<file path="config.mk">
export PLATFORM = ihp-sg13g2
export DESIGN_NAME = mem_arbiter
export DESIGN_NICKNAME = d
export VERILOG_FILES = /design/src/rtl/mem_arb_pkg.sv /design/src/rtl/mem_arbiter_rr_arb2.sv /design/src/rtl/mem_arbiter.sv
export SDC_FILE = /design/constraint.sdc
export NUM_CORES = 1
export LEC_CHECK = 0
export CORE_ASPECT_RATIO = 0.8
export CORE_MARGIN = 18
export CORE_UTILIZATION = 48
export CTS_BUF_LIST = sg13g2_buf_4
export DETAILED_ROUTE_END_ITERATION = 10
export DONT_BUFFER_PORTS = 1
export PLACE_DENSITY = 0.68
export SLEW_MARGIN = 20
export SYNTH_ARGS = -nofsm -noshare
export SYNTH_HDL_FRONTEND = slang
export SYNTH_SLANG_ARGS = --single-unit
</file>
<file path="constraint.sdc">
create_clock -name clk -period 1.55 [get_ports clk]
set_clock_uncertainty 0.1 [all_clocks]
set_input_delay 0.0775 -clock clk [delete_from_list [all_inputs] [get_ports clk]]
set_output_delay 0.0775 -clock clk [all_outputs]
set_load 0.01 [all_outputs]
</file>
<file path="src/rtl/mem_arb_pkg.sv">
// Shared types for the two-port SRAM arbiter: port identities and lock FSM states.
package mem_arb_pkg;

  typedef enum logic {
    OWN_I = 1'b0,
    OWN_D = 1'b1
  } owner_e;

  typedef enum logic {
    ST_IDLE = 1'b0,
    ST_LOCK = 1'b1
  } state_e;

endpackage

</file>
<file path="src/rtl/mem_arbiter_rr_arb2.sv">
// Two-way round-robin picker: bit 0 is the instruction port, bit 1 the data port.
module rr_arb2
  import mem_arb_pkg::*;
(
  input  logic [1:0] req_i,
  input  logic       last_i,
  output logic [1:0] gnt_o
);

  always_comb begin
    gnt_o = req_i;
    // On conflict the port that did not win most recently goes first.
    if (req_i == 2'b11) begin
      gnt_o = (last_i == OWN_D) ? 2'b01 : 2'b10;
    end
  end

endmodule

</file>
<file path="src/rtl/mem_arbiter.sv">
// Arbitrates an instruction read port and a data read/write port onto one single-port SRAM,
// with a bounded data-port lock for read-modify-write sequences.
module mem_arbiter
  import mem_arb_pkg::*;
#(
  parameter int unsigned LOCK_MAX = 8,
  parameter int unsigned ADDR_W   = 16
) (
  input  logic              clk,
  input  logic              rst,
  input  logic              i_req,
  input  logic [ADDR_W-1:0] i_addr,
  output logic              i_gnt,
  output logic              i_rvalid,
  output logic [31:0]       i_rdata,
  input  logic              d_req,
  input  logic              d_we,
  input  logic [31:0]       d_bweb,
  input  logic [ADDR_W-1:0] d_addr,
  input  logic [31:0]       d_wdata,
  input  logic              d_lock,
  output logic              d_gnt,
  output logic              d_rvalid,
  output logic [31:0]       d_rdata,
  output logic              sram_ceb,
  output logic              sram_web,
  output logic [31:0]       sram_bweb,
  output logic [ADDR_W-3:0] sram_a,
  output logic [31:0]       sram_di,
  input  logic [31:0]       sram_do
);

  localparam int unsigned CntW = (LOCK_MAX > 1) ? $clog2(LOCK_MAX) : 1;

  state_e          state_q, state_d, state_eff;
  owner_e          last_q, last_d;
  owner_e          rsp_own_q, rsp_own_d;
  logic            rsp_vld_q, rsp_vld_d;
  logic [CntW-1:0] cnt_q, cnt_d;
  logic [1:0]      rr_gnt;
  logic            lock_done;
  logic            addr_lsb_unused;

  assign addr_lsb_unused = ^{i_addr[1:0], d_addr[1:0]};

  rr_arb2 u_rr_arb2 (
    .req_i  ({d_req, i_req}),
    .last_i (last_q),
    .gnt_o  (rr_gnt)
  );

  assign lock_done = (cnt_q == CntW'(LOCK_MAX - 1));

  always_comb begin
    // While reset is asserted the grant logic behaves as if idle.
    state_eff = rst ? state_q : ST_IDLE;
    state_d   = state_eff;
    last_d    = last_q;
    cnt_d     = cnt_q;
    i_gnt     = 1'b0;
    d_gnt     = 1'b0;
    unique case (state_eff)
      ST_IDLE: begin
        i_gnt = rr_gnt[0];
        d_gnt = rr_gnt[1];
        if (d_gnt && d_lock) begin
          state_d = ST_LOCK;
          cnt_d   = '0;
        end
      end
      ST_LOCK: begin
        d_gnt = d_req;
        cnt_d = cnt_q + CntW'(1);
        if (lock_done || (d_gnt && !d_lock)) begin
          state_d = ST_IDLE;
        end
      end
    endcase
    if (i_gnt) begin
      last_d = OWN_I;
    end else if (d_gnt) begin
      last_d = OWN_D;
    end
    // A forced release hands priority to the instruction port.
    if (state_eff == ST_LOCK && lock_done) begin
      last_d = OWN_D;
    end
    rsp_vld_d = i_gnt | (d_gnt & ~d_we);
    rsp_own_d = i_gnt ? OWN_I : OWN_D;
  end

  always_comb begin
    sram_ceb  = 1'b1;
    sram_web  = 1'b1;
    sram_bweb = '1;
    sram_a    = '0;
    sram_di   = '0;
    if (i_gnt) begin
      sram_ceb = 1'b0;
      sram_a   = i_addr[ADDR_W-1:2];
    end else if (d_gnt) begin
      sram_ceb  = 1'b0;
      sram_web  = ~d_we;
      sram_bweb = d_we ? d_bweb : '1;
      sram_a    = d_addr[ADDR_W-1:2];
      sram_di   = d_wdata;
    end
  end

  always_ff @(posedge clk) begin
    if (!rst) begin
      state_q   <= ST_IDLE;
      last_q    <= OWN_D;
      cnt_q     <= '0;
      rsp_vld_q <= 1'b0;
      rsp_own_q <= OWN_I;
    end else begin
      state_q   <= state_d;
      last_q    <= last_d;
      cnt_q     <= cnt_d;
      rsp_vld_q <= rsp_vld_d;
      rsp_own_q <= rsp_own_d;
    end
  end

  assign i_rvalid = rsp_vld_q & (rsp_own_q == OWN_I);
  assign d_rvalid = rsp_vld_q & (rsp_own_q == OWN_D);
  assign i_rdata  = sram_do;
  assign d_rdata  = sram_do;

endmodule

</file>
==> out/qor.txt, run 1 <==
PortBufs = 0
Final cell count without fillers = 218
Slew @ Worst Pin = 0.237 ns
Htree depth = 1
Antenna Nets Post-Route = 0
Comb pwr share = 34.0%
Max cap viols = 0
Metal3 wire length = 4260 um
Hold Slack = -0.0144 ns
Peak supply drop = 4.18 mV
Most common cell after layout, fill and taps aside = nand4_1
Die area = 12700 um^2
Die width = 121 um
Total CTS buffers = 3
Clock Latency Late Sink = 0.16 ns
Power share of the clock group = 20.9%
Num rows = 17
Metal4 routed WL = 88 um
# DRC = 0
Yosys reg bits = 7
Tap Count = 0
WL Metal2 = 3890 um
F_max = 734 MHz
NetSw = 171 uW
Synth area leaders = buf_1, nand4_1, and3_1, dfrbpq_1, inv_1
WL/cell = 37.8 um
Slew HR = 90.5%
Initial antenna violation count = 0
Element type at the critical path start = register
Root buf cell = buf_4
Final hold vios = 1
CORE AREA = 5460 um^2
Clk sinks = 7
Max-fanout violation count = 0
Fraction of layout cells with a size suffix above 1 = 4.59%
PD cells = 243 nW/um^2
Crit Path Class = register to primary output
Setup TNS = 0 ns
Vias in the first global route = 1454
Largest net degree at the start of global routing = 87
Final Slew Violations = 0
HP Class = input pin to register
Status = finished, violations left
Sequential fraction of the synthesis area = 12.3%
Leading area contributor after synthesis = buf_1
Gp weighted congestion = 0.613
Period minus WS final = 1.36 ns
Synthesized cell area = 2800 um^2
Total power = 570 uW
WP data required = 1.37 ns
Cells after Synth = 278
First-pass GRT wire length = 11500 um
Num ports = 282
Max clock buf depth = 2
Initial core utilization = 51.2%
LEAKAGE = 201 nW
1st-pass router iterations = 4
Total wire length = 8240 um
Vias per cell = 6.83
Failing checks = negative hold slack
Synth cell types = 20
Area grow syn2layout = -16.0%
Seq pwr share = 45.1%
Most frequent cells in the layout = nand4_1, inv_1, and3_1
Crit path DAT = 1.19 ns
Max FO, Critical Path = 8
Post-DP HPWL = 7030 um
Switching Fraction = 30.0%
Fin crit share = 87.9%
YS warnings = 1
Internal Power = 399 uW
Post-Syn Area per Cell = 10.1 um^2
Yosys top cell area share = 21.0%
GRT Util Overall = 8.16%
Post-CTS sizing = 0
Fill cells = 352
Final setup fails = 0
DRT iter0 DRCs = 87
Gr ovfl total = 0
Reg clk slew, reported paths = 0.04 ns
RSZ-0062 raised after global routing = false
CTS tree = done
Diodes inserted = 0
Dpl cells = 209
Vias post-DR = 1488
Die height = 104 um
Nature of the critical path endpoint = primary output
NumNets Final = 353
==> path summary, 6_finish.rpt <==
check	start	end	slack [ns]	depth (start not counted)
worst min-delay path	d_req	last_q	-0.01	2
worst max register to register	last_q	rsp_own_q	0.63	3
worst min register to register	cnt_q[2]	last_q	0.23	2
worst max-delay path	state_q	sram_bweb[16]	0.19	6
==> cell type report <==
class	instances	area (um^2)	area share (%)
clock buffers	3	43.5	1.85
clock inverters	1	5.44	0.232
inverters	35	191	8.11
multi-input cells	142	1470	62.7
flip-flops and latches	7	343	14.6
tie cells	7	50.8	2.16
repair buffers	23	243	10.3
==> power by group through the flow <==
stage	Clock, mW	Combinational, mW	Sequential, mW
after floorplan	0	0.244	0.258
after global placement	0	0.179	0.260
after detailed placement	0	0.181	0.260
after CTS	0.124	0.189	0.257
after global routing	0.132	0.215	0.259
final	0.119	0.194	0.257
==> cells in the mapped netlist <==
cell      count
buf_1        81
tiehi         1
inv_1        35
a21oi_1       6
dfrbpq_1      7
nand4_1      46
nand3b_1      1
nor2b_1       2
and2_1        4
buf_8         6
a22oi_1       1
o21ai_1      18
nand2_2       1
nand2_1      19
nor2_1        1
buf_2         6
nor3_1        1
nand2b_1      3
nand3_1       3
and3_1       36
==> kinds of logic (layout without fill, tap and decap cells) <==
| group | count (synthesis) | after routing | share of synthesized area, % |
|---|---|---|---|
| AO/OA/AOI/OAI | 25 | 25 | 8.17 |
| buffers and inverters | 128 | 62 | 34.8 |
| flip-flops | 7 | 7 | 12.3 |
| other | 1 | 7 | 0.259 |
| AND/OR/NAND/NOR | 117 | 117 | 44.5 |
==> metal layers <==
layer	up-vias	global-route usage (%)	share of wire [%]
Metal2	707	18.2	47
Metal1	745	-	-
Metal5	-	0	0
Metal4	0	0.407	1.1
Metal3	36	14.4	52
==> worst max-delay path: stages, from the launching register on <==
cell and delay [ns]:
dfrbpq_1 0.27, nand2_2 0.11, nand3_1 0.08, buf_8 0.09
buf_2 0.08, buf_1 0.15, nand4_1 0.24
==> repair_timing <==
item / CTS / global route
endpoints found under the setup margin: 0 / 5
hold endpoints to repair: 7 / 0
setup buffers: 0 / 1
hold buffers: 4 / 0
==> registers in the layout, summed over array words and instances (netlist names) <==
name / count
cnt_q: 3
last_q: 1
rsp_own_q: 1
rsp_vld_q: 1
state_q: 1
==> through the flow <==
step                      util, %  area, um^2  worst slack [ns]  hold WS (ns)
final                        43.0        2350             0.187       -0.0144
after global placement       40.4        2200             0.329        0.0551
after global routing         43.0        2350            0.0761        0.0161
after floorplan                 -        2840             0.554        0.0630
after detailed placement     40.5        2210             0.299        0.0551
after CTS                    42.6        2330             0.109       0.00858
Note: power is estimated with default switching activity, not from simulation.
==> run 2: changes to the inputs <==
- CELL_PAD_IN_SITES_DETAIL_PLACEMENT: default -> 2
- CELL_PAD_IN_SITES_GLOBAL_PLACEMENT: default -> 2
- CORE_UTILIZATION: 48 -> 29
- PLACE_DENSITY: 0.68 -> 0.93
==> run 2 against run 1 <==
The run still ends with negative hold slack unresolved; fmax is 5.1% lower; final cell count is 1.4% lower; die area is 43% higher; sequential share of layout area is 0.43 points higher; first-iteration DRC count grew to 2.7 times the previous value; worst hold slack hardly changed; critical endpoint is now sram_bweb[1]; highest routed layer unchanged.
==> out/qor.txt, run 2 (synthesized netlist as in run 1, its figures left out) <==
Status = finished, violations left
Failing checks = negative hold slack
Hold Slack = -0.0141 ns (+0.000291 ns)
Antenna Nets Post-Route = 0 (unchanged)
NetSw = 179 uW (+4.3%)
Max FFs per register = 3 (unchanged)
Area of the multi-input gates = 1470 um^2 (unchanged)
Final Slew Violations = 0 (unchanged)
Initial core utilization = 29.4% (-22 points)
Sequential Area = 345 um^2 (+0.53%)
CP Buf/Inv Count = 3 (unchanged)
Metal4 routed WL = 156 um (+77%)
Crit-path slowest cell = nand4_1
Num ports = 282 (unchanged)
Peak supply drop = 1.47 mV (-65%)
Internal Power = 391 uW (-2.1%)
Total wire length = 9790 um (+19%)
Reg clk slew, reported paths = 0.04 ns (about the same)
Fill cells = 740 (+110%)
Root buf cell = buf_4
Initial antenna violation count = 0 (unchanged)
Worst path cell trace = nand2_2, nand3_1, buf_2, buf_2, buf_1, nand4_1
Gr ovfl total = 0 (unchanged)
Max FO, Critical Path = 8 (unchanged)
Crit path DAT = 1.26 ns (+0.07 ns)
Delay-heaviest family, CP = simple AND/OR/NAND/NOR gates
Period minus WS final = 1.44 ns (+0.0728 ns)
Gp weighted congestion = 0.625 (+1.9%)
Pre-CTS WS = 0.245 ns (-0.0538 ns)
Num rows = 23 (+6)
Die width = 146 um (+20%)
Slew @ Worst Pin = 0.263 ns (+0.0261 ns)
Die area = 18100 um^2 (+43%)
Most frequent cells in the layout = nand4_1, inv_1, and3_1
F_max = 697 MHz (-5.1%)
Vias per cell = 7.26 (+6.4%)
HP Class = input pin to register
Final setup fails = 0 (unchanged)
Dpl cells = 207 (-0.96%)
GRT Util Overall = 7.03% (-1.1 points)
Max cap viols = 0 (unchanged)
Tap Count = 0 (unchanged)
PortBufs = 0 (unchanged)
Final worst slack = 0.115 ns (-0.0728 ns)
Biggest register = cnt_q
Power share of the clock group = 21.0% (about the same)
Post-DP HPWL = 8280 um (+18%)
1st-pass router iterations = 4 (unchanged)
Max-fanout violation count = 0 (unchanged)
Clock Latency Late Sink = 0.16 ns (about the same)
Area grow syn2layout = -18.0%
Total power = 570 uW (-0.11%)
Crit-path most repeated cell = buf_2
Slew HR = 89.5% (-1.0 points)
Post-Place Cell Area = 2180 um^2 (-1.5%)
Die height = 124 um (+19%)
Fraction of layout cells with a size suffix above 1 = 3.72% (-0.87 points)
DRT iter0 DRCs = 237 (+170%)
# DRC = 0 (unchanged)
Total CTS buffers = 3 (unchanged)
Htree depth = 1 (unchanged)
Fin util = 24.1% (-19 points)
Fin crit share = 92.6% (+4.7 points)
Crit Path Class = register to primary output
Seq pwr share = 45.4% (+0.3 points)
Largest stage delay, worst path = 0.29 ns (+0.02 ns)
Most common cell after layout, fill and taps aside = nand4_1
Diodes inserted = 0 (unchanged)
WL Metal2 = 4880 um (+25%)
Vias post-DR = 1561 (+4.9%)
Nature of the critical path endpoint = primary output
Final cell count without fillers = 215 (-1.4%)
Comb pwr share = 33.7% (-0.3 points)
PD cells = 248 nW/um^2 (+2.3%)
WP data required = 1.37 ns (about the same)
Setup TNS = 0 ns (unchanged)
Element type at the critical path start = register
Metal3 wire length = 4750 um (+12%)
First-pass GRT wire length = 14200 um (+23%)
NumNets Final = 350 (-0.85%)
WL/cell = 45.5 um (+20%)
CORE AREA = 9510 um^2 (+74%)
Switching Fraction = 31.4% (+1.3 points)
Final hold vios = 2 (+1)
Max clock buf depth = 2 (unchanged)
LEAKAGE = 445 nW (+120%)
Fin area = 2300 um^2 (-2.3%)
Clk sinks = 7 (unchanged)
CTS tree = done
Largest net degree at the start of global routing = 87 (unchanged)
RSZ-0062 raised after global routing = false
Vias in the first global route = 1650 (+13%)
run 2: cell type report:
cell class                      instances  share of cell area, %
Clock buffer                            3                   1.90
Inverter                               35                   8.30
Clock inverter                          1                  0.237
Tie cell                                7                   2.21
Sequential cell                         7                   15.0
Timing Repair Buffer                   20                   8.14
Multi-Input combinational cell        142                   64.2
run 2: timing repair:
item | CTS | global route
hold buffers | 4 | 0
setup buffers | 0 | 0
resized for setup | 0 | 1
setup endpoints to repair | 0 | 13
endpoints found under the hold margin | 7 | 0
run 2: power groups by stage:
stage | Clock, mW | Combinational, mW | Sequential [mW]
2_1_floorplan | 0 | 0.244 | 0.258
3_3_place_gp | 0 | 0.178 | 0.260
3_5_place_dp | 0 | 0.185 | 0.260
4_1_cts | 0.121 | 0.193 | 0.258
5_1_grt | 0.130 | 0.212 | 0.259
6_report | 0.119 | 0.192 | 0.259
run 2: final timing paths:
path | from | endpoint | slack (ns) | cells after the start
max | state_q | sram_bweb[1] | 0.11 | 6
min | d_req | last_q | -0.01 | 2
max reg2reg | state_q | rsp_own_q | 0.55 | 4
min reg2reg | cnt_q[2] | last_q | 0.24 | 2
run 2: routing by layer:
layer	track usage [%]	share of wire [%]
Metal2	16.9	50
Metal3	11.7	49
Metal4	0.129	1.6
Metal5	0	0
run 2: worst register-to-register path, stage delays in order, from the launching register on:
cell	delay [ns]
dfrbpq_2	0.23
nand2_2	0.07
buf_1	0.16
nand3_1	0.20
and2_1	0.12
